===== src/rtl/traffic_light_ctrl_p.sv =====
// Two-way intersection controller: NS/EW phases with all-red clearance, pedestrian green
// shortening, night flashing-yellow mode and a scanned 7-segment countdown of the phase.
module traffic_light_ctrl_p #(
    parameter int unsigned CLK_HZ    = 1000,
    parameter int unsigned GREEN_S   = 30,
    parameter int unsigned YELLOW_S  = 3,
    parameter int unsigned RED_ALL_S = 1,
    parameter int unsigned PED_MIN_S = 10,
    parameter int unsigned NDIG      = 2,
    parameter int unsigned SCAN_DIV  = 2
) (
    input  logic       CLK1K,
    input  logic       nRST,
    input  logic       ped_req,
    input  logic       night,
    output logic [6:0] seg,
    output logic [5:0] dig,
    output logic [7:0] led
);
    localparam int unsigned PW = (CLK_HZ > 1) ? $clog2(CLK_HZ) : 1;
    localparam int unsigned SW = (SCAN_DIV > 1) ? $clog2(SCAN_DIV) : 1;

    typedef enum logic [2:0] {StNsg, StNsy, StAr1, StEwg, StEwy, StAr2, StFlash} state_e;

    state_e        state_q, state_d;
    logic [2:0]    ped_sync_q, ped_sync_d;
    logic [1:0]    night_sync_q, night_sync_d;
    logic [PW-1:0] presc_q, presc_d;
    logic [6:0]    sec_q, sec_d;
    logic          pend_q, pend_d;
    logic [SW-1:0] scan_cnt_q, scan_cnt_d;
    logic [2:0]    scan_q, scan_d;
    logic [6:0]    seg_q, seg_d;
    logic [5:0]    dig_q, dig_d;
    logic [7:0]    led_q, led_d;

    logic          tick, ped_edge, night_s, green_q, flash_on;
    logic [3:0]    units, tens;

    function automatic logic [6:0] enc7(input logic [3:0] d);
        logic [6:0] s;
        case (d)
            4'd0:    s = 7'h3F;
            4'd1:    s = 7'h06;
            4'd2:    s = 7'h5B;
            4'd3:    s = 7'h4F;
            4'd4:    s = 7'h66;
            4'd5:    s = 7'h6D;
            4'd6:    s = 7'h7D;
            4'd7:    s = 7'h07;
            4'd8:    s = 7'h7F;
            4'd9:    s = 7'h6F;
            default: s = 7'h00;
        endcase
        return s;
    endfunction

    always_ff @(posedge CLK1K or negedge nRST) begin
        if (!nRST) begin
            state_q      <= StAr2;
            ped_sync_q   <= '0;
            night_sync_q <= '0;
            presc_q      <= '0;
            sec_q        <= 7'(RED_ALL_S);
            pend_q       <= 1'b0;
            scan_cnt_q   <= '0;
            scan_q       <= '0;
            seg_q        <= 7'h00;
            dig_q        <= 6'h3F;
            led_q        <= 8'h24;
        end else begin
            state_q      <= state_d;
            ped_sync_q   <= ped_sync_d;
            night_sync_q <= night_sync_d;
            presc_q      <= presc_d;
            sec_q        <= sec_d;
            pend_q       <= pend_d;
            scan_cnt_q   <= scan_cnt_d;
            scan_q       <= scan_d;
            seg_q        <= seg_d;
            dig_q        <= dig_d;
            led_q        <= led_d;
        end
    end

    // Phase sequencing, pedestrian clamp and prescaler.
    always_comb begin
        ped_sync_d   = {ped_sync_q[1:0], ped_req};
        night_sync_d = {night_sync_q[0], night};
        ped_edge     = ped_sync_q[1] & ~ped_sync_q[2];
        night_s      = night_sync_q[1];
        tick         = (presc_q == PW'(CLK_HZ - 1));
        presc_d      = tick ? '0 : presc_q + 1'b1;
        green_q      = (state_q == StNsg) || (state_q == StEwg);

        state_d = state_q;
        sec_d   = sec_q;
        pend_d  = pend_q | ped_edge;

        if (tick) begin
            if (state_q == StFlash) begin
                if (!night_s) begin
                    state_d = StAr2;
                end
            end else if (sec_q <= 7'd1) begin
                case (state_q)
                    StNsg:   state_d = StNsy;
                    StNsy:   state_d = StAr1;
                    StAr1:   state_d = StEwg;
                    StEwg:   state_d = StEwy;
                    StEwy:   state_d = StAr2;
                    default: state_d = StNsg;
                endcase
                // A running green always finishes through its yellow before flashing starts.
                if (night_s && !green_q) begin
                    state_d = StFlash;
                end
            end else begin
                sec_d = sec_q - 7'd1;
            end
        end

        if (state_d != state_q) begin
            case (state_d)
                StNsg, StEwg: sec_d = 7'(GREEN_S);
                StNsy, StEwy: sec_d = 7'(YELLOW_S);
                StAr1, StAr2: sec_d = 7'(RED_ALL_S);
                default:      sec_d = 7'd0;
            endcase
            if (green_q) begin
                pend_d = 1'b0;
            end
        end

        if ((state_d == StNsg || state_d == StEwg) && pend_d && (sec_d > 7'(PED_MIN_S))) begin
            sec_d = 7'(PED_MIN_S);
        end
    end

    // Registered outputs follow next-state values so lamps and display change together.
    always_comb begin
        flash_on = (presc_d < PW'(CLK_HZ / 2));
        case (state_d)
            StNsg:   led_d = 8'h21;
            StNsy:   led_d = 8'h22;
            StEwg:   led_d = 8'h0C;
            StEwy:   led_d = 8'h14;
            StFlash: led_d = flash_on ? 8'h92 : 8'h80;
            default: led_d = 8'h24;
        endcase
        led_d[6] = pend_d;

        scan_cnt_d = scan_cnt_q + 1'b1;
        scan_d     = scan_q;
        if (scan_cnt_q == SW'(SCAN_DIV - 1)) begin
            scan_cnt_d = '0;
            scan_d     = (scan_q == 3'(NDIG - 1)) ? 3'd0 : scan_q + 3'd1;
        end

        units = 4'(sec_d % 7'd10);
        tens  = 4'(sec_d / 7'd10);
        dig_d = 6'h3F;
        seg_d = 7'h00;
        if (state_d != StFlash) begin
            dig_d = ~(6'd1 << scan_d);
            if (scan_d == 3'd0) begin
                seg_d = enc7(units);
            end else if (scan_d == 3'd1 && tens != 4'd0) begin
                seg_d = enc7(tens);
            end
        end
    end

    assign seg = seg_q;
    assign dig = dig_q;
    assign led = led_q;

endmodule


===== config.mk =====
export PLATFORM = asap7
export DESIGN_NAME = traffic_light_ctrl_p
export DESIGN_NICKNAME = d
export VERILOG_FILES = /design/src/rtl/traffic_light_ctrl_p.sv
export SDC_FILE = /design/constraint.sdc
export NUM_CORES = 1
export LEC_CHECK = 0
export BUFFER_PORTS_ARGS = -buffer_cell BUFx4_ASAP7_75t_R
export CAP_MARGIN = 20
export CORE_MARGIN = 0.5
export CORE_UTILIZATION = 41
export CORNER = BC
export CTS_CLUSTER_DIAMETER = 40
export CTS_CLUSTER_SIZE = 20
export DETAILED_ROUTE_END_ITERATION = 16
export HOLD_SLACK_MARGIN = 12.0
export SLEW_MARGIN = 20
export SYNTH_ARGS = -nofsm -noshare
export SYNTH_HDL_FRONTEND = slang
export SYNTH_SLANG_ARGS = --single-unit

===== constraint.sdc =====
# times in ps, capacitances in fF
create_clock -name CLK1K -period 440 [get_ports CLK1K]
set_clock_uncertainty 15 [all_clocks]
set_input_delay 22 -clock CLK1K [delete_from_list [all_inputs] [get_ports CLK1K]]
set_output_delay 22 -clock CLK1K [all_outputs]
set_load 5 [all_outputs]

===== asap7_excerpts/config.mk =====
# Excerpt of asap7/config.mk
# A value set with ?= is a default, which the design's own settings replace.
export DONT_USE_CELLS          = *x1p*_ASAP7* *xp*_ASAP7*
export DONT_USE_CELLS          += SDF* ICG*
export PLACE_DENSITY ?= 0.60
export MIN_ROUTING_LAYER       ?= M2
export MIN_CLK_ROUTING_LAYER   ?= M4
export MAX_ROUTING_LAYER       ?= M7

===== asap7_excerpts/tech.lef =====
# Excerpt of asap7/lef/asap7_tech_1x_201209.lef
LAYER M2
  TYPE ROUTING ;
  DIRECTION HORIZONTAL ;
  WIDTH 0.018 ;
  PITCH 0.045 0.036 ;
END M2
LAYER M3
  TYPE ROUTING ;
  DIRECTION VERTICAL ;
  PITCH 0.036 ;
  WIDTH 0.018 ;
END M3
LAYER M4
  TYPE ROUTING ;
  DIRECTION HORIZONTAL ;
  PITCH 0.048 ;
  WIDTH 0.024 ;
END M4
LAYER M5
  TYPE ROUTING ;
  DIRECTION VERTICAL ;
  PITCH 0.048 ;
  WIDTH 0.024 ;
END M5
LAYER M6
  TYPE ROUTING ;
  DIRECTION HORIZONTAL ;
  PITCH 0.064 ;
  WIDTH 0.032 ;
END M6
LAYER M7
  TYPE ROUTING ;
  DIRECTION VERTICAL ;
  PITCH 0.064 ;
  WIDTH 0.032 ;
  TYPE ROUTING ;
  DIRECTION VERTICAL ;
END M7
# Excerpt of asap7/lef/asap7sc7p5t_28_R_1x_220121a.lef
SITE asap7sc7p5t
  CLASS CORE ;
  SIZE 0.054 BY 0.270 ;
END asap7sc7p5t

===== asap7_excerpts/setRC.tcl =====
# Excerpt of asap7/setRC.tcl
# kohm/um and fF/um, for estimates until the routed wires are extracted.
set_layer_rc -layer M2 -resistance 4.62311E-02 -capacitance 1.84542E-01
set_layer_rc -layer M3 -resistance 3.63251E-02 -capacitance 1.53955E-01
set_layer_rc -layer M4 -resistance 2.03083E-02 -capacitance 1.89434E-01
set_layer_rc -layer M5 -resistance 1.93005E-02 -capacitance 1.71593E-01
set_layer_rc -layer M6 -resistance 1.18619E-02 -capacitance 1.76146E-01
set_layer_rc -layer M7 -resistance 1.25311E-02 -capacitance 1.47030E-01
set_wire_rc -signal -resistance 3.23151E-02 -capacitance 1.73323E-01
set_wire_rc -clock -resistance 5.13971E-02 -capacitance 1.44549E-01

===== asap7_excerpts/cells.lib =====
/* An excerpt, not the whole library; the values are those that the flow read. Cells: for some kinds
   of gate, the type with the most instances after synthesis (run 1). Some cells of the worst setup
   path after layout (run 1) are included. Delay tables are given for some arcs of that path. Where
   several tables fit an arc's edges, the slowest sets its delay; tables that set no delay on this
   path are left out. Units and nominal conditions, the same in each file, are given once. Other
   cells, attributes and tables are omitted. */
/* asap7/lib/NLDM/asap7sc7p5t_AO_RVT_FF_nldm_211120.lib.gz */
library (asap7sc7p5t_AO_RVT_FF_nldm_211120) {
  delay_model : table_lookup;
  capacitive_load_unit (1,ff);
  leakage_power_unit : "1pW";
  time_unit : "1ps";
  voltage_unit : "1V";
  nom_temperature : 0;
  nom_voltage : 0.77;
  operating_conditions (PVT_0P77V_0C) {
    process : 1;
    temperature : 0;
    voltage : 0.77;
  }
  lu_table_template (delay_template_7x7_x1) {
    variable_1 : input_net_transition;
    variable_2 : total_output_net_capacitance;
  }
  cell (AO21x1_ASAP7_75t_R) {
    area : 0.08748;
    leakage_power () {
      value : 82.0151;
    }
    pin (Y) {
      direction : output;
      function : "(A1 * A2) + (B)";
    }
    pin (A1) {
      direction : input;
      capacitance : 0.620008;
    }
    pin (A2) {
      direction : input;
      capacitance : 0.634173;
    }
    pin (B) {
      direction : input;
      capacitance : 0.634463;
    }
  }
  cell (AO221x1_ASAP7_75t_R) {
    area : 0.1458;
    pin (Y) {
      direction : output;
      function : "(A1 * A2) + (B1 * B2) + (C)";
      timing () {
        related_pin : "A2";
        timing_sense : positive_unate;
        timing_type : combinational;
        when : "(A1 * B1 * !B2 * !C)";
        cell_fall (delay_template_7x7_x1) {
          index_1 ("5, 10, 20, 40, 80, 160, 320");
          index_2 ("0.72, 1.44, 2.88, 5.76, 11.52, 23.04, 46.08");
          values ( \
            "21.0933, 23.6517, 27.9157, 35.3164, 49.0035, 75.7447, 129.001", \
            "22.137, 24.7101, 28.9707, 36.3736, 50.0616, 76.8032, 130.061", \
            "23.9489, 26.5192, 30.7742, 38.1771, 51.867, 78.6031, 131.856", \
            "26.7711, 29.3771, 33.7197, 41.1648, 54.886, 81.6487, 134.89", \
            "30.9819, 33.7368, 38.1696, 45.7578, 59.5989, 86.4039, 139.685", \
            "37.1949, 40.1259, 44.7884, 52.5769, 66.5494, 93.4264, 146.737", \
            "46.2832, 49.5504, 54.7185, 62.9216, 77.1772, 104.123, 157.52" \
          );
        }
      }
    }
    pin (A1) {
      direction : input;
      capacitance : 0.524398;
    }
    pin (A2) {
      direction : input;
      capacitance : 0.490212;
    }
    pin (B1) {
      direction : input;
      capacitance : 0.570435;
    }
    pin (B2) {
      direction : input;
      capacitance : 0.537586;
    }
    pin (C) {
      direction : input;
      capacitance : 0.534412;
    }
  }
}
/* asap7/lib/NLDM/asap7sc7p5t_INVBUF_RVT_FF_nldm_220122.lib.gz */
library (asap7sc7p5t_INVBUF_RVT_FF_nldm_211120) {
  cell (INVx1_ASAP7_75t_R) {
    area : 0.04374;
    leakage_power () {
      value : 32.6162;
    }
    pin (Y) {
      direction : output;
      function : "!A";
    }
    pin (A) {
      direction : input;
      capacitance : 0.683716;
    }
  }
}
/* asap7/lib/NLDM/asap7sc7p5t_SIMPLE_RVT_FF_nldm_211120.lib.gz */
library (asap7sc7p5t_SIMPLE_RVT_FF_nldm_250407) {
  lu_table_template (delay_template_7x7) {
    variable_1 : input_net_transition;
    variable_2 : total_output_net_capacitance;
  }
  cell (AND3x1_ASAP7_75t_R) {
    area : 0.08748;
    cell_leakage_power : 64.4823;
    leakage_power () {
      value : 64.4823;
    }
    pin (Y) {
      direction : output;
      function : "(A * B * C)";
    }
    pin (A) {
      direction : input;
      capacitance : 0.653322;
    }
    pin (B) {
      direction : input;
      capacitance : 0.612447;
    }
    pin (C) {
      direction : input;
      capacitance : 0.645417;
    }
  }
  cell (NAND2x1_ASAP7_75t_R) {
    area : 0.08748;
    cell_leakage_power : 73.0228;
    leakage_power () {
      value : 73.0228;
    }
    pin (Y) {
      direction : output;
      function : "(!A) + (!B)";
    }
    pin (A) {
      direction : input;
      capacitance : 1.07898;
    }
    pin (B) {
      direction : input;
      capacitance : 1.08055;
    }
  }
  cell (OR2x2_ASAP7_75t_R) {
    area : 0.08748;
    pin (Y) {
      direction : output;
      function : "(A) + (B)";
      timing () {
        related_pin : "A";
        timing_sense : positive_unate;
        timing_type : combinational;
        cell_fall (delay_template_7x7) {
          index_1 ("5, 10, 20, 40, 80, 160, 320");
          index_2 ("1.44, 2.88, 5.76, 11.52, 23.04, 46.08, 92.16");
          values ( \
            "16.6202, 19.0773, 23.1727, 30.3887, 44.0183, 70.8838, 124.417", \
            "17.8061, 20.2612, 24.362, 31.584, 45.2245, 72.0898, 125.627", \
            "20.041, 22.4971, 26.5933, 33.8285, 47.4623, 74.31, 127.844", \
            "23.4809, 26.0188, 30.2268, 37.5396, 51.2088, 78.0433, 131.603", \
            "28.4383, 31.1127, 35.4661, 42.9243, 56.6673, 83.543, 137.121", \
            "35.5634, 38.444, 43.0284, 50.6756, 64.5327, 91.4871, 145.055", \
            "45.8059, 49.0244, 54.0396, 62.037, 76.1454, 103.123, 156.634" \
          );
        }
      }
    }
    pin (A) {
      direction : input;
      capacitance : 0.574119;
    }
    pin (B) {
      direction : input;
      capacitance : 0.572042;
    }
  }
}
/* asap7/lib/NLDM/asap7sc7p5t_SEQ_RVT_FF_nldm_220123.lib */
library (asap7sc7p5t_SEQ_RVT_FF_nldm_220123) {
  cell (DFFASRHQNx1_ASAP7_75t_R) {
    area : 0.37908;
    leakage_power () {
      value : 190.671;
    }
    pin (QN) {
      direction : output;
      function : "IQN";
    }
    pin (CLK) {
      direction : input;
      capacitance : 0.503152;
    }
    pin (D) {
      direction : input;
      capacitance : 0.623429;
    }
    pin (RESETN) {
      direction : input;
      capacitance : 0.802909;
    }
    pin (SETN) {
      direction : input;
      capacitance : 1.16446;
    }
    ff (IQN,IQNN) {
      clear : "!SETN";
      clocked_on : "CLK";
      next_state : "!D";
      preset : "!RESETN";
    }
  }
}

Cells and area after synthesis (run 1), for the excerpt's cell types.
Cells by type: INVx1 (count 51, total area 2.231 µm²); DFFASRHQNx1 (count 50, total area 18.954 µm²); NAND2x1 (count 31, total area 2.712 µm²); AO21x1 (count 28, total area 2.449 µm²); AND3x1 (count 20, total area 1.750 µm²); OR2x2 (count 8, total area 0.700 µm²); AO221x1 (count 6, total area 0.875 µm²); types not in the excerpt (50) (count 201, total area 24.028 µm²); total (count 395, total area 53.698 µm²).

Slew, load and delay along the final worst setup path (run 1). With extracted wires. A load is pins plus wire; the timer also models wire resistance, so a delay can differ from the table's value at that load.

Kind: register to register. Clock arrival at the launching flip-flop: 45.2 ps.

Arc by arc: DFFASRHQNx1 (pins CLK to QN, edges rise to fall, wire delay to the input 0.0 ps, input slew 23.0 ps, load 4.61 fF, arc delay 57.3 ps); OR2x2 (pins A to Y, edges fall to fall, wire delay to the input 0.4 ps, input slew 37.3 ps, load 1.60 fF, arc delay 23.2 ps); OR5x1 (pins D to Y, edges fall to fall, wire delay to the input 0.2 ps, input slew 9.2 ps, load 1.84 fF, arc delay 36.3 ps); OR4x1 (pins B to Y, edges fall to fall, wire delay to the input 0.2 ps, input slew 18.1 ps, load 1.94 fF, arc delay 30.8 ps); AO32x2 (pins B1 to Y, edges fall to fall, wire delay to the input 0.1 ps, input slew 16.6 ps, load 3.64 fF, arc delay 32.6 ps); OA211x2 (pins C to Y, edges fall to fall, wire delay to the input 0.5 ps, input slew 16.6 ps, load 3.68 fF, arc delay 35.0 ps); AO31x2 (pins A2 to Y, edges fall to fall, wire delay to the input 0.2 ps, input slew 17.1 ps, load 1.47 fF, arc delay 16.7 ps); BUFx3 (pins A to Y, edges fall to fall, wire delay to the input 0.1 ps, input slew 7.3 ps, load 7.87 fF, arc delay 18.4 ps); OA21x2 (pins A1 to Y, edges fall to fall, wire delay to the input 1.3 ps, input slew 17.8 ps, load 3.32 fF, arc delay 22.7 ps); AND5x1 (pins E to Y, edges fall to fall, wire delay to the input 0.4 ps, input slew 13.2 ps, load 0.73 fF, arc delay 20.0 ps); OR4x1 (pins D to Y, edges fall to fall, wire delay to the input 0.1 ps, input slew 6.8 ps, load 0.73 fF, arc delay 25.8 ps); AO221x1 (pins A2 to Y, edges fall to fall, wire delay to the input 0.1 ps, input slew 9.8 ps, load 2.63 fF, arc delay 27.9 ps); AO21x1 (pins B to Y, edges fall to fall, wire delay to the input 0.5 ps, input slew 18.7 ps, load 2.39 fF, arc delay 22.6 ps); AO221x1 (pins C to Y, edges fall to fall, wire delay to the input 0.2 ps, input slew 16.1 ps, load 0.80 fF, arc delay 23.7 ps); AO21x2 (pins A2 to Y, edges fall to fall, wire delay to the input 0.1 ps, input slew 9.6 ps, load 0.71 fF, arc delay 16.7 ps).

Arrival time: 459.4 ps. Data required time: 466.1 ps. Slack: 6.7 ps.

==> summary.md, run 1 <==
| Metric | Value |
|---|---|
| GRT Overall Usage | 0.0859 |
| Syn avg cell area | 0.136 um^2 |
| CTS Root Cell | BUFx4 |
| PnR Total Power | 0.000236 W |
| Sequential Power Share | 0.503 |
| PnR worst setup slack | 6.67 ps |
| Minimum clock period | 433 ps |
| Reg2reg start | presc_q[8]$_DFF_PN0_ |
| Fmax | 2310 MHz |
| Pin count of the biggest net entering global routing | 51 |
| Chip width | 12.4 um |
| PwrDens | 3720 mW/mm^2 |
| Xor-xnor portion of the synthesized cell area | 0.0456 |
| Hold WS | 14.1 ps |
| Min-delay worst type | input port to asynchronous set/reset pin |
| Simple-Gate Fraction of Synth Area | 0.276 |
| Setup violators final | 0 |
| CTS buffer count | 5 |
| Clock power frac | 0.448 |
| Number of global-route vias before repair | 3,640 |
| Compound-cell area share of the yosys netlist | 0.250 |
| Net Sw Frac | 0.291 |
| Post-route ant nets | 0 |
| Row cnt | 42 |
| Leakage | 41.6 nW |
| CTS resizes | 0 |
| Total Wirelength | 1030 um |
| Nets | 502 |
| M3 routed WL | 534 um |
| CORE AREA | 129 um^2 |
| Fillers | 675 |
| Diodes inserted | 0 |
| Max VDD drop | 0.00161 V |
| Detailed-route wire length per cell | 1.77 um |
| Worst Path Required | 466 ps |
| Initial Utilization | 0.416 |
| Ys flop type | DFFASRHQNx1 |
| Slew @ Worst Pin | 186 ps |
| Hold Fails Final Rpt | 0 |
| Vias | 4,011 |
| Crit path kind | register to register |
| Run status | complete, no violations |
| Routed length on M2 | 413 um |
| Sw power | 0.0000685 W |
| HPWL after DPL | 783 um |
| Routability congestion estimate | 0.537 |
| Longest Clk Path Bufs | 2 |
| Global-route wire length before repair | 1700 um |
| MaxCap Viol Count | 0 |
| Layout Utilization | 0.490 |
| Startpoint types | register |
| Post-Place Setup Slack | 8.61 ps |
| Worst skew pair latency | 46 ps |
| Top-level port count | 25 |
| Worst-path clk slew | 23 ps |
| Clock Sinks | 50 |
| Adder-cell share of the synthesized area | 0.00244 |
| H-Tree Depth | 2 |
| Comb power frac | 0.049 |
| Die height | 12.4 um |
| Post-Syn Area | 53.7 um^2 |
| Main combinational cell family by area after synthesis | simple AND/OR/NAND/NOR gates |
| Post-synth ARST share | 1.00 |
| Crit. Startpoint | presc_q[8]$_DFF_PN0_ |
| Detailed Routing Iterations Pass 1 | 4 |
| Max-slew headroom | 0.417 |
| Share of cells above drive strength 1 | 0.343 |
| Warning count from the yosys run | 1 |
| Crit. End Element | register |
| Cell count after synthesis | 395 |
| #FFs+latches synth | 50 |
| Critical Path AT | 459 ps |
| Slew Viols, Final | 0 |
| Port Buffers | 24 |
| Synth cell types | 57 |
| GRT overflow | 0 |
| M4 WL post-DR | 73 um |
| DRT iter0 DRCs | 112 |
| CTS tree | done |
| Area Overhead vs Synth | 17.9% |
| Internal power | 0.000167 W |
| Final period utilization | 0.985 |
| Residual DRC | 0 |
| Post-synthesis sequential area ratio | 0.353 |
| Die area | 155 um^2 |
| Post-DR vias/cell | 6.88 |
| Critical-path maximum fanout | 8 |
## registers in the layout, summed over array words and instances (netlist names)
signal	cells
scan_cnt_q	1
scan_q	3
seg	7
presc_q	10
ped_sync_q	3
dig	6
led	8
sec_q	7
night_sync_q	2
state_q	3
## what timing repair did
| action | in CTS | in global routing |
|---|---|---|
| hold endpoints to repair | 52 | 0 |
| setup buffers | 0 | 8 |
| endpoints found under the setup margin | 0 | 4 |
| hold buffers | 12 | 0 |
## metrics by stage
step | area, um^2 | std cells | setup TNS, ps
2_1_floorplan | 55.8 | 444 | 0
3_3_place_gp | 60.8 | 555 | 0
3_5_place_dp | 60.8 | 555 | 0
4_1_cts | 62.6 | 575 | 0
5_1_grt | 63.3 | 583 | -0.417
6_report | 63.3 | 583 | 0
## power by group through the flow
stage	clock [W]	combinational, W	sequential (W)
2_1_floorplan	0	0.00000461	0.000122
3_3_place_gp	0	0.00000913	0.000122
3_5_place_dp	0	0.00000921	0.000122
4_1_cts	0.000108	0.0000115	0.000119
5_1_grt	0.000113	0.0000125	0.000119
6_report	0.000106	0.0000115	0.000119
## worst max-delay path: stages, from the launching register on
cell	delay, ps
DFFASRHQNx1	57
OR2x2	23
OR5x1	36
OR4x1	31
AO32x2	33
OA211x2	35
AO31x2	17
BUFx3	18
OA21x2	23
AND5x1	20
OR4x1	26
AO221x1	28
AO21x1	23
AO221x1	24
AO21x2	17
## area by class of cell
class                   count  area, um^2  area share
well taps                  84        2.45      0.0387
tie cells                  50        2.19      0.0345
clock inverters             2       0.175     0.00276
multi-input cells         276        30.8       0.487
flip-flops and latches     50        19.0       0.299
inverters                  54        2.45      0.0387
repair buffers             61        5.51      0.0871
clock buffers               6       0.744      0.0117
## logic make-up (layout without fill, tap and decap cells)
kind of cell | after synthesis | after routing
AND/OR/NAND/NOR | 151 | 151
AO/OA/AOI/OAI | 109 | 109
buffers and inverters | 68 | 123
flip-flops | 50 | 50
XOR/XNOR | 15 | 15
adder cells (fa/ha/maj) | 1 | 1
other | 1 | 50
## metal layers
| metal | part of all wire | vias to the layer above | global-route usage |
|---|---|---|---|
| M5 | 0.012 | 0 | 0.0146 |
| M6 | 0 | 0 | 0 |
| M3 | 0.52 | 187 | 0.180 |
| M7 | 0 | - | 0 |
| M1 | - | 1548 | - |
| M2 | 0.40 | 2256 | 0.202 |
| M4 | 0.071 | 20 | 0.0213 |
## synthesized netlist by cell type (2+ instances only)
| cell type | number | area (um^2) |
|---|---|---|
| AND2x2 | 15 | 1.31 |
| AND4x1 | 8 | 0.816 |
| AO32x2 | 2 | 0.262 |
| BUFx4f | 2 | 0.233 |
| BUFx6f | 3 | 0.437 |
| AO21x1 | 28 | 2.45 |
| NAND3x1 | 2 | 0.321 |
| INVx1 | 51 | 2.23 |
| AND5x1 | 4 | 0.467 |
| AO31x2 | 3 | 0.700 |
| AO21x2 | 3 | 0.306 |
| AO211x2 | 2 | 0.467 |
| BUFx2 | 4 | 0.292 |
| OR2x2 | 8 | 0.700 |
| OA31x2 | 4 | 0.875 |
| NOR2x1 | 15 | 1.31 |
| AND4x2 | 5 | 0.583 |
| AO32x1 | 5 | 0.583 |
| AOI211x1 | 2 | 0.350 |
| AND3x1 | 20 | 1.75 |
| NAND2x2 | 3 | 0.437 |
| NAND2x1 | 31 | 2.71 |
| AOI21x1 | 8 | 0.933 |
| OAI21x1 | 7 | 0.816 |
| AOI22x1 | 3 | 0.437 |
| OR3x2 | 2 | 0.204 |
| XOR2x1 | 2 | 0.350 |
| OA22x2 | 2 | 0.292 |
| OA211x2 | 7 | 0.816 |
| AO22x2 | 2 | 0.292 |
| NOR2x2 | 2 | 0.292 |
| OA21x2 | 18 | 1.84 |
| OR4x1 | 10 | 1.02 |
| AO221x1 | 6 | 0.875 |
| BUFx3 | 4 | 0.350 |
| XOR2x2 | 3 | 0.481 |
| DFFASRHQNx1 | 50 | 19.0 |
| AOI221x1 | 2 | 0.408 |
| OAI22x1 | 2 | 0.292 |
| INVx2 | 2 | 0.117 |
| XNOR2x2 | 9 | 1.44 |
| OR3x1 | 19 | 1.66 |
## cells in the final DEF, fill, tap and decap left out, types with 3 or more instances in the layout
cell / n
AND2x2: 15
AND3x1: 20
AND4x1: 8
AND4x2: 5
AND5x1: 4
AO21x1: 28
AO21x2: 3
AO221x1: 6
AO31x2: 3
AO32x1: 5
AOI21x1: 8
AOI22x1: 3
BUFx2: 12
BUFx3: 25
BUFx4: 29
DFFASRHQNx1: 50
INVx1: 51
NAND2x1: 31
NAND2x2: 3
NOR2x1: 15
OA211x2: 7
OA21x2: 18
OA31x2: 4
OAI21x1: 7
OR2x2: 8
OR3x1: 19
OR4x1: 10
TIEHIx1: 50
XNOR2x2: 9
XOR2x2: 3
## worst paths after layout
path	to	slack, ps	depth (start not counted)
setup / recovery	seg[5]$_DFF_PN0_	7	14
hold / removal	presc_q[5]$_DFF_PN0_	14	3
setup reg to reg	seg[5]$_DFF_PN0_	7	14
hold reg to reg	night_sync_q[1]$_DFF_PN0_	17	1
max in group asynchronous	dig[1]$_DFF_PN1_	315	3
min in group CLK1K	night_sync_q[1]$_DFF_PN0_	17	1
No activity file was read; power rests on OpenSTA's default activity.
==> run 2, diff against run 1 <==
- ABC_AREA: default -> 1
- CELL_PAD_IN_SITES_DETAIL_PLACEMENT: default -> 0
- CELL_PAD_IN_SITES_GLOBAL_PLACEMENT: default -> 1
- PLACE_DENSITY_LB_ADDON: default -> 0.1
==> run 2 against run 1 <==
  * Routed wire length rose by 4.5%
  * Critical endpoint is now seg[3]$_DFF_PN0_
  * Final cell count rose by 27%
  * Power about the same
  * Clock power barely moved
  * The run now ends with setup timing unresolved
  * Via count up 4.8%
  * Utilization is 7.5 points higher
  * Area after synthesis grew 5.4%
==> summary.md, run 2 <==
| Metric | Value |
|---|---|
| Startpoint types | register (unchanged) |
| Fmax | 2030 MHz (was 2310 MHz) |
| CTS Root Cell | BUFx4 (unchanged) |
| Fin area | 76.5 um^2 (was 63.3 um^2) |
| Chip width | 12.7 um (was 12.4 um) |
| Comb power frac | 0.052 (was 0.049) |
| Final period utilization | 1.12 (was 0.985) |
| Critical R2R Capture | seg[3]$_DFF_PN0_ (was seg[5]$_DFF_PN0_) |
| GRT overflow | 0 (unchanged) |
| Worst-path clk slew | 23 ps (about the same) |
| Pin count of the biggest net entering global routing | 51 (unchanged) |
| Share of cells above drive strength 1 | 0.367 (was 0.343) |
| Hold Fails Final Rpt | 0 (unchanged) |
| Synth cell types | 33 (was 57) |
| Max VDD drop | 0.00149 V (was 0.00161 V) |
| Post-route ant nets | 0 (unchanged) |
| Net Sw Frac | 0.307 (was 0.291) |
| Internal power | 0.000163 W (was 0.000167 W) |
| Reg2reg start | presc_q[1]$_DFF_PN0_ (was presc_q[8]$_DFF_PN0_) |
| Most frequent cells in the layout | 120 x BUFx3, 85 x INVx1, 62 x NOR2x1, 50 x DFFASRHQNx1, 50 x TIEHIx1 (was 51 x INVx1, 50 x DFFASRHQNx1, 50 x TIEHIx1, 31 x NAND2x1, 29 x BUFx4) |
| GRT Overall Usage | 0.0884 (was 0.0859) |
| Clock Sinks | 50 (unchanged) |
| Crit. Startpoint | presc_q[1]$_DFF_PN0_ (was presc_q[8]$_DFF_PN0_) |
| Most flops, register | presc_q (unchanged) |
| Ys flop type | DFFASRHQNx1 (unchanged) |
| Diodes inserted | 0 (unchanged) |
| Post-synthesis sequential area ratio | 0.335 (was 0.353) |
| RSZ-0062 raised after global routing | true |
| Synth top area share | 0.335 (was 0.353) |
| Global-route wire length before repair | 1840 um (was 1700 um) |
| Finished Layout Cells | 738 (was 583) |
| Sw power | 0.0000724 W (was 0.0000685 W) |
| Slew @ Worst Pin | 185 ps (was 186 ps) |
| Violated checks | setup timing |
| Setup violators final | 7 (was 0) |
| CORE AREA | 135 um^2 (was 129 um^2) |
| Leakage | 55.4 nW (was 41.6 nW) |
| M2 usage | 0.188 (was 0.202) |
| Clock power frac | 0.445 (was 0.448) |
| Sequential Power Share | 0.503 (about the same) |
| Die area | 163 um^2 (was 155 um^2) |
| PnR worst setup slack | -52.5 ps (was 6.67 ps) |
| Longest Clk Path Bufs | 2 (unchanged) |
| Port Buffers | 24 (unchanged) |
| Dominant cell type by area after synthesis | DFFASRHQNx1 (unchanged) |
| CP peak stage delay | 53 ps (was 57 ps) |
| Commonest non-fill, non-tap cell in the layout | BUFx3 (was INVx1) |
| Area post-placement | 72.5 um^2 (was 60.8 um^2) |
| Slowest CP cell | DFFASRHQNx1 (unchanged) |
| Vias | 4,205 (was 4,011) |
| Crit. End Element | register (unchanged) |
| Nets | 655 (was 502) |
| Warning count from the yosys run | 1 (unchanged) |
| Crit path kind | register to register (unchanged) |
| Min-delay worst type | register to register (was input port to asynchronous set/reset pin) |
| HPWL after DPL | 879 um (was 783 um) |
| Area Overhead vs Synth | 35.2% (was 17.9%) |
| Post-synth ARST share | 1.00 (unchanged) |
| Hold Path Depth | 1 |
| CTS buffer count | 5 (unchanged) |
| Gr busiest metal | M3 (was M2) |
| Detailed Routing Iterations Pass 1 | 3 (was 4) |
| Minimum clock period | 493 ps (was 433 ps) |
| Placed insts | 697 (was 555) |
| PwrDens | 3080 mW/mm^2 (was 3720 mW/mm^2) |
| Run status | finished with violations (was complete, no violations) |
| Layout Utilization | 0.565 (was 0.490) |
| Residual DRC | 0 (unchanged) |
| CTS tree | done (unchanged) |
| Max reg flops | 10 (unchanged) |
| Fillers | 786 (was 675) |
| Syn avg cell area | 0.128 um^2 (was 0.136 um^2) |
| Most frequent cells after synthesis | 88 x INVx1, 63 x NOR2x1, 50 x DFFASRHQNx1 (was 51 x INVx1, 50 x DFFASRHQNx1, 31 x NAND2x1) |
| R2R cell count | 29 (was 14) |
| M3 usage | 0.198 (was 0.180) |
| Die height | 12.7 um (was 12.4 um) |
| Grt M4 use | 0.0169 (was 0.0213) |
| Detailed-route wire length per cell | 1.46 um (was 1.77 um) |
| Row cnt | 43 (was 42) |
| Worst Path Required | 459 ps (was 466 ps) |
| Routability congestion estimate | 0.531 (was 0.537) |
| Post-Syn Area | 56.6 um^2 (was 53.7 um^2) |
| DRT iter0 DRCs | 92 (was 112) |
| Worst skew pair latency | 46 ps (about the same) |
| Top post-synthesis cells by area | DFFASRHQNx1 33%, NOR2x1 9.7%, OAI21x1 7.6% (was DFFASRHQNx1 35%, NAND2x1 5.1%, AO21x1 4.6%) |
| #FFs+latches synth | 50 (unchanged) |
| Max-slew headroom | 0.422 (was 0.417) |
| Critical-path maximum fanout | 6 (was 8) |
| Cell count after synthesis | 442 (was 395) |
| Slew Viols, Final | 0 (unchanged) |
| Initial Utilization | 0.418 (was 0.416) |
| Top-count cell post-synth | INVx1 (unchanged) |
| Hold Path Sink | night_sync_q[1]$_DFF_PN0_ |
| Critical Path AT | 511 ps (was 459 ps) |
| MaxCap Viol Count | 0 (unchanged) |
| Top-level port count | 25 (unchanged) |
| Reg2reg setup slack | -53 ps (was 7 ps) |
| Post-Place Setup Slack | -67.3 ps (was 8.61 ps) |
| Total Wirelength | 1080 um (was 1030 um) |
| Hold Path Origin | night_sync_q[0]$_DFF_PN0_ |
| Number of global-route vias before repair | 4,096 (was 3,640) |
| Post-DR vias/cell | 5.70 (was 6.88) |
| H-Tree Depth | 2 (unchanged) |
| Post-route setup TNS | -340 ps (was 0 ps) |
-- run 2: changes by cell type after synthesis, moves of 12 or more --
cell / change
AOI21x1: +14
INVx1: +37
NAND3x1: +16
NOR2x1: +48
OA21x2: -12
OAI21x1: +30
OR3x1: -18
-- run 2: kinds of logic (layout without fill, tap and decap cells) --
kind of cell    after synthesis  in the layout  synth area share
flops                        50             50             0.335
buf+inv                     104            265            0.0933
xor+xnor                     10             10            0.0286
simple gates                172            172             0.330
compound gates              105            105             0.213
other cells                   1             50          0.000773
-- run 2: per-layer routing --
metal	wire length [um]	share of wire
M7	0	0
M6	0	0
M5	26	0.024
M4	42	0.039
M3	602	0.56
M2	409	0.38
-- run 2: per-stage QoR --
step / total power (W) / hold WS (ps)
2_1_floorplan: 0.000127 / -18.8
3_3_place_gp: 0.000132 / 13.3
3_5_place_dp: 0.000132 / 13.3
4_1_cts: 0.000238 / 16.7
5_1_grt: 0.000244 / 17.8
6_report: 0.000236 / 16.5
-- run 2: worst max-delay path, delay by kind of cell (launching register included) --
family,cells,cell delay (ps)
AND/OR/NAND/NOR,13,175
AO/OA/AOI/OAI,10,136
buffers and inverters,6,95
flip-flops,1,53
-- run 2: worst max-delay path by stage --
stage | slack (ps) | endpoint | cells after the start
floorplan | -56 | seg[0]$_DFF_PN0_ | 24
global placement | -62 | seg[3]$_DFF_PN0_ | 26
detailed placement | -67 | seg[3]$_DFF_PN0_ | 25
CTS | -53 | seg[3]$_DFF_PN0_ | 26
global route | -74 | seg[3]$_DFF_PN0_ | 28
finish | -53 | seg[3]$_DFF_PN0_ | 29
-- run 2: area by class of cell --
class | instances | area, um^2 | share of cell area
Inverter | 94 | 4.30 | 0.0562
Clock buffer | 6 | 0.685 | 0.00895
Tie cell | 50 | 2.19 | 0.0286
Multi-Input combinational cell | 287 | 32.9 | 0.429
Clock inverter | 2 | 0.204 | 0.00267
Tap cell | 86 | 2.51 | 0.0328
Sequential cell | 50 | 19.0 | 0.248
Timing Repair Buffer | 163 | 14.8 | 0.194
-- run 2: what timing repair did --
| action | CTS | global route |
|---|---|---|
| setup endpoints to repair | 7 | 7 |
| hold endpoints to repair | 52 | 0 |
| setup buffers | 15 | 6 |
| resized for setup | 5 | 4 |
| hold buffers | 12 | 0 |
| pin swaps | 20 | 12 |
-- run 2: power groups by stage --
stage          registers (W)  clock network (W)    logic, W
4_1_cts             0.000119           0.000107   0.0000123
2_1_floorplan       0.000122                  0  0.00000430
3_3_place_gp        0.000122                  0  0.00000987
5_1_grt             0.000119           0.000112   0.0000133
3_5_place_dp        0.000122                  0  0.00000996
6_report            0.000119           0.000105   0.0000123
==> run 3, diff against run 2 <==
- ABC_AREA: 1 -> default
- ABC_CLOCK_PERIOD_IN_PS: default -> 440
==> run 3 against run 2 <==
  * The run now ends clean
  * Clock power shrank 4%
  * Register-to-register slack improved by 61 ps
  * Global-route usage about the same
  * Largest cell class unchanged
  * Flip-flop and latch count unchanged
==> summary.md, run 3 (synthesized netlist as in run 1, its figures left out) <==
| Metric | Value |
|---|---|
| Run status | complete, no violations (was finished with violations) |
| Most frequent cells in the layout | 51 x INVx1, 50 x DFFASRHQNx1, 50 x TIEHIx1, 31 x NAND2x1 (was 120 x BUFx3, 85 x INVx1, 62 x NOR2x1, 50 x DFFASRHQNx1, 50 x TIEHIx1) |
| Fmax | 2320 MHz (was 2030 MHz) |
| Crit. End Element | register (unchanged) |
| PwrDens | 3620 mW/mm^2 (was 3080 mW/mm^2) |
| Hold Fails Final Rpt | 0 (unchanged) |
| H-Tree Depth | 2 (unchanged) |
| DRT iter0 DRCs | 98 (was 92) |
| M3 usage | 0.171 (was 0.198) |
| Commonest non-fill, non-tap cell in the layout | INVx1 (was BUFx3) |
| Hold WS | 8.36 ps (was 16.5 ps) |
| CP peak stage delay | 58 ps (was 53 ps) |
| Most flops, register | presc_q (unchanged) |
| Layout Utilization | 0.495 (was 0.565) |
| CTS buffer count | 5 (unchanged) |
| Worst Path Required | 458 ps (was 459 ps) |
| Reg2reg setup slack | 8 ps (was -53 ps) |
| Worst-path clk slew | 24 ps (was 23 ps) |
| Slew @ Worst Pin | 205 ps (was 185 ps) |
| Clock Sinks | 50 (unchanged) |
| Routability congestion estimate | 0.543 (was 0.531) |
| Initial Utilization | 0.416 (was 0.418) |
| Area Overhead vs Synth | 19.1% (was 35.2%) |
| Chip width | 12.4 um (was 12.7 um) |
| Longest Clk Path Bufs | 2 (unchanged) |
| Post-route ant nets | 0 (unchanged) |
| Global-route wire length before repair | 1750 um (was 1840 um) |
| Final period utilization | 0.981 (was 1.12) |
| Diodes inserted | 0 (unchanged) |
| CP Cell Sequence | AND4x2, AND2x4, AO21x2, AND2x2, OA211x2, AND4x1, OA21x2, INVx5, OA211x2, AO22x2, BUFx6f, OR2x2, NAND2x1, XNOR2x2, AO22x2 |
| Max reg flops | 10 (unchanged) |
| Critical-path maximum fanout | 10 (was 6) |
| Vias | 4,028 (was 4,205) |
| Area post-placement | 60.9 um^2 (was 72.5 um^2) |
| Die area | 155 um^2 (was 163 um^2) |
| Die height | 12.4 um (was 12.7 um) |
| CTS tree | done (unchanged) |
| Critical Path AT | 449 ps (was 511 ps) |
| Min-delay worst type | input port to asynchronous set/reset pin (was register to register) |
| PnR worst setup slack | 8.45 ps (was -52.5 ps) |
| Slowest CP cell | DFFASRHQNx1 (unchanged) |
| Flip-flop and latch area | 19.0 um^2 (unchanged) |
| Footprint of the multi-input gates | 30.8 um^2 (was 32.9 um^2) |
| Post-DR vias/cell | 6.85 (was 5.70) |
| Residual DRC | 0 (unchanged) |
| M2 usage | 0.228 (was 0.188) |
| Detailed Routing Iterations Pass 1 | 4 (was 3) |
| Leakage | 42.3 nW (was 55.4 nW) |
| Top-level port count | 25 (unchanged) |
| Slew Viols, Final | 0 (unchanged) |
| GRT Overall Usage | 0.0884 (about the same) |
| MaxCap Viol Count | 0 (unchanged) |
| Worst skew pair latency | 47 ps (was 46 ps) |
| Port Buffers | 24 (unchanged) |
| Fillers | 667 (was 786) |
| Crit path kind | register to register (unchanged) |
| CTS resizes | 0 (was 5) |
| GRT overflow | 0 (unchanged) |
| Startpoint types | register (unchanged) |
| Share of cells above drive strength 1 | 0.349 (was 0.367) |
| Fin area | 63.9 um^2 (was 76.5 um^2) |
| Critical R2R Capture | seg[0]$_DFF_PN0_ (was seg[3]$_DFF_PN0_) |
| Number of global-route vias before repair | 3,577 (was 4,096) |
| Reg2reg start | sec_q[1]$_DFF_PN0_ (was presc_q[1]$_DFF_PN0_) |
| CTS Root Cell | BUFx4 (unchanged) |
| Row cnt | 42 (was 43) |
| CORE AREA | 129 um^2 (was 135 um^2) |
| Grt M4 use | 0.0203 (was 0.0169) |
| Post-Place Setup Slack | 5.20 ps (was -67.3 ps) |
| Nets | 507 (was 655) |
| Detailed-route wire length per cell | 1.80 um (was 1.46 um) |
| Max-slew headroom | 0.359 (was 0.422) |
| Gr busiest metal | M2 (was M3) |
| HPWL after DPL | 807 um (was 879 um) |
| PnR Total Power | 0.000231 W (was 0.000236 W) |
| Minimum clock period | 432 ps (was 493 ps) |
| Pin count of the biggest net entering global routing | 51 (unchanged) |
| R2R cell count | 15 (was 29) |
| Total Wirelength | 1060 um (was 1080 um) |
| Setup violators final | 0 (was 7) |
| Max VDD drop | 0.00150 V (was 0.00149 V) |
==> run 3: cell count changes in the layout (fill, tap and decap cells not counted), sizes merged, moves of 13 or more <==
cell,before,now
AND4,0,13
AOI21,22,8
BUF,169,71
INV,96,56
NAND3,19,2
NOR2,68,17
OAI21,37,7
OR3,1,21
==> run 3: cell type report <==
cell class / instances / share of cell area
Timing Repair Buffer: 66 / 0.0939
Inverter: 54 / 0.0383
Sequential cell: 50 / 0.296
Clock buffer: 5 / 0.00798
Clock inverter: 3 / 0.00866
Tie cell: 50 / 0.0342
Multi-Input combinational cell: 276 / 0.482
Tap cell: 84 / 0.0383
==> run 3: through the flow <==
| step | instances | setup TNS (ps) |
|---|---|---|
| floorplan | 444 | 0 |
| global placement | 556 | 0 |
| detailed placement | 556 | 0 |
| CTS | 576 | 0 |
| global route | 588 | -0.561 |
| finish | 588 | 0 |
==> run 3: how the worst max path moves through the flow <==
stage                               from  depth (start not counted)  slack (ps)          endpoint
global placement    presc_q[7]$_DFF_PN0_                         14           9  seg[5]$_DFF_PN0_
CTS                 presc_q[7]$_DFF_PN0_                         14         0.1  seg[5]$_DFF_PN0_
floorplan           presc_q[0]$_DFF_PN0_                         14           6  seg[5]$_DFF_PN0_
detailed placement  presc_q[7]$_DFF_PN0_                         14           5  seg[5]$_DFF_PN0_
global route        presc_q[7]$_DFF_PN0_                         14        -0.4  seg[5]$_DFF_PN0_
finish                sec_q[1]$_DFF_PN0_                         15           8  seg[0]$_DFF_PN0_
==> run 3: critical path: cells and delay by family (launching register included) <==
kind / cells / cell delay (ps)
and+or+nand+nor: 6 / 144
xor gates and xnor gates: 1 / 22
AOI/OAI and AO/OA: 6 / 147
buffers and inverters: 2 / 27
DFF: 1 / 58
==> run 3: repair_timing <==
item,in CTS,in global routing
setup buffers,0,12
hold buffers,12,0
endpoints found under the hold margin,52,0
setup endpoints to repair,0,3
==> run 3: report_power, final <==
part	switching, W	total [W]	internal [W]	leakage [nW]
Combinational	0.00000863	0.0000116	0.00000292	35.9
Clock	0.0000666	0.000101	0.0000344	0.659
Sequential	0.000000354	0.000119	0.000118	5.74
==> run 3: layer usage <==
metal / share of wire / vias up / wire length, um
M1: - / 1561 / -
M2: 0.43 / 2257 / 451
M3: 0.50 / 189 / 531
M4: 0.059 / 21 / 63
M5: 0.011 / 0 / 12
M6: 0 / 0 / 0
M7: 0 / - / 0
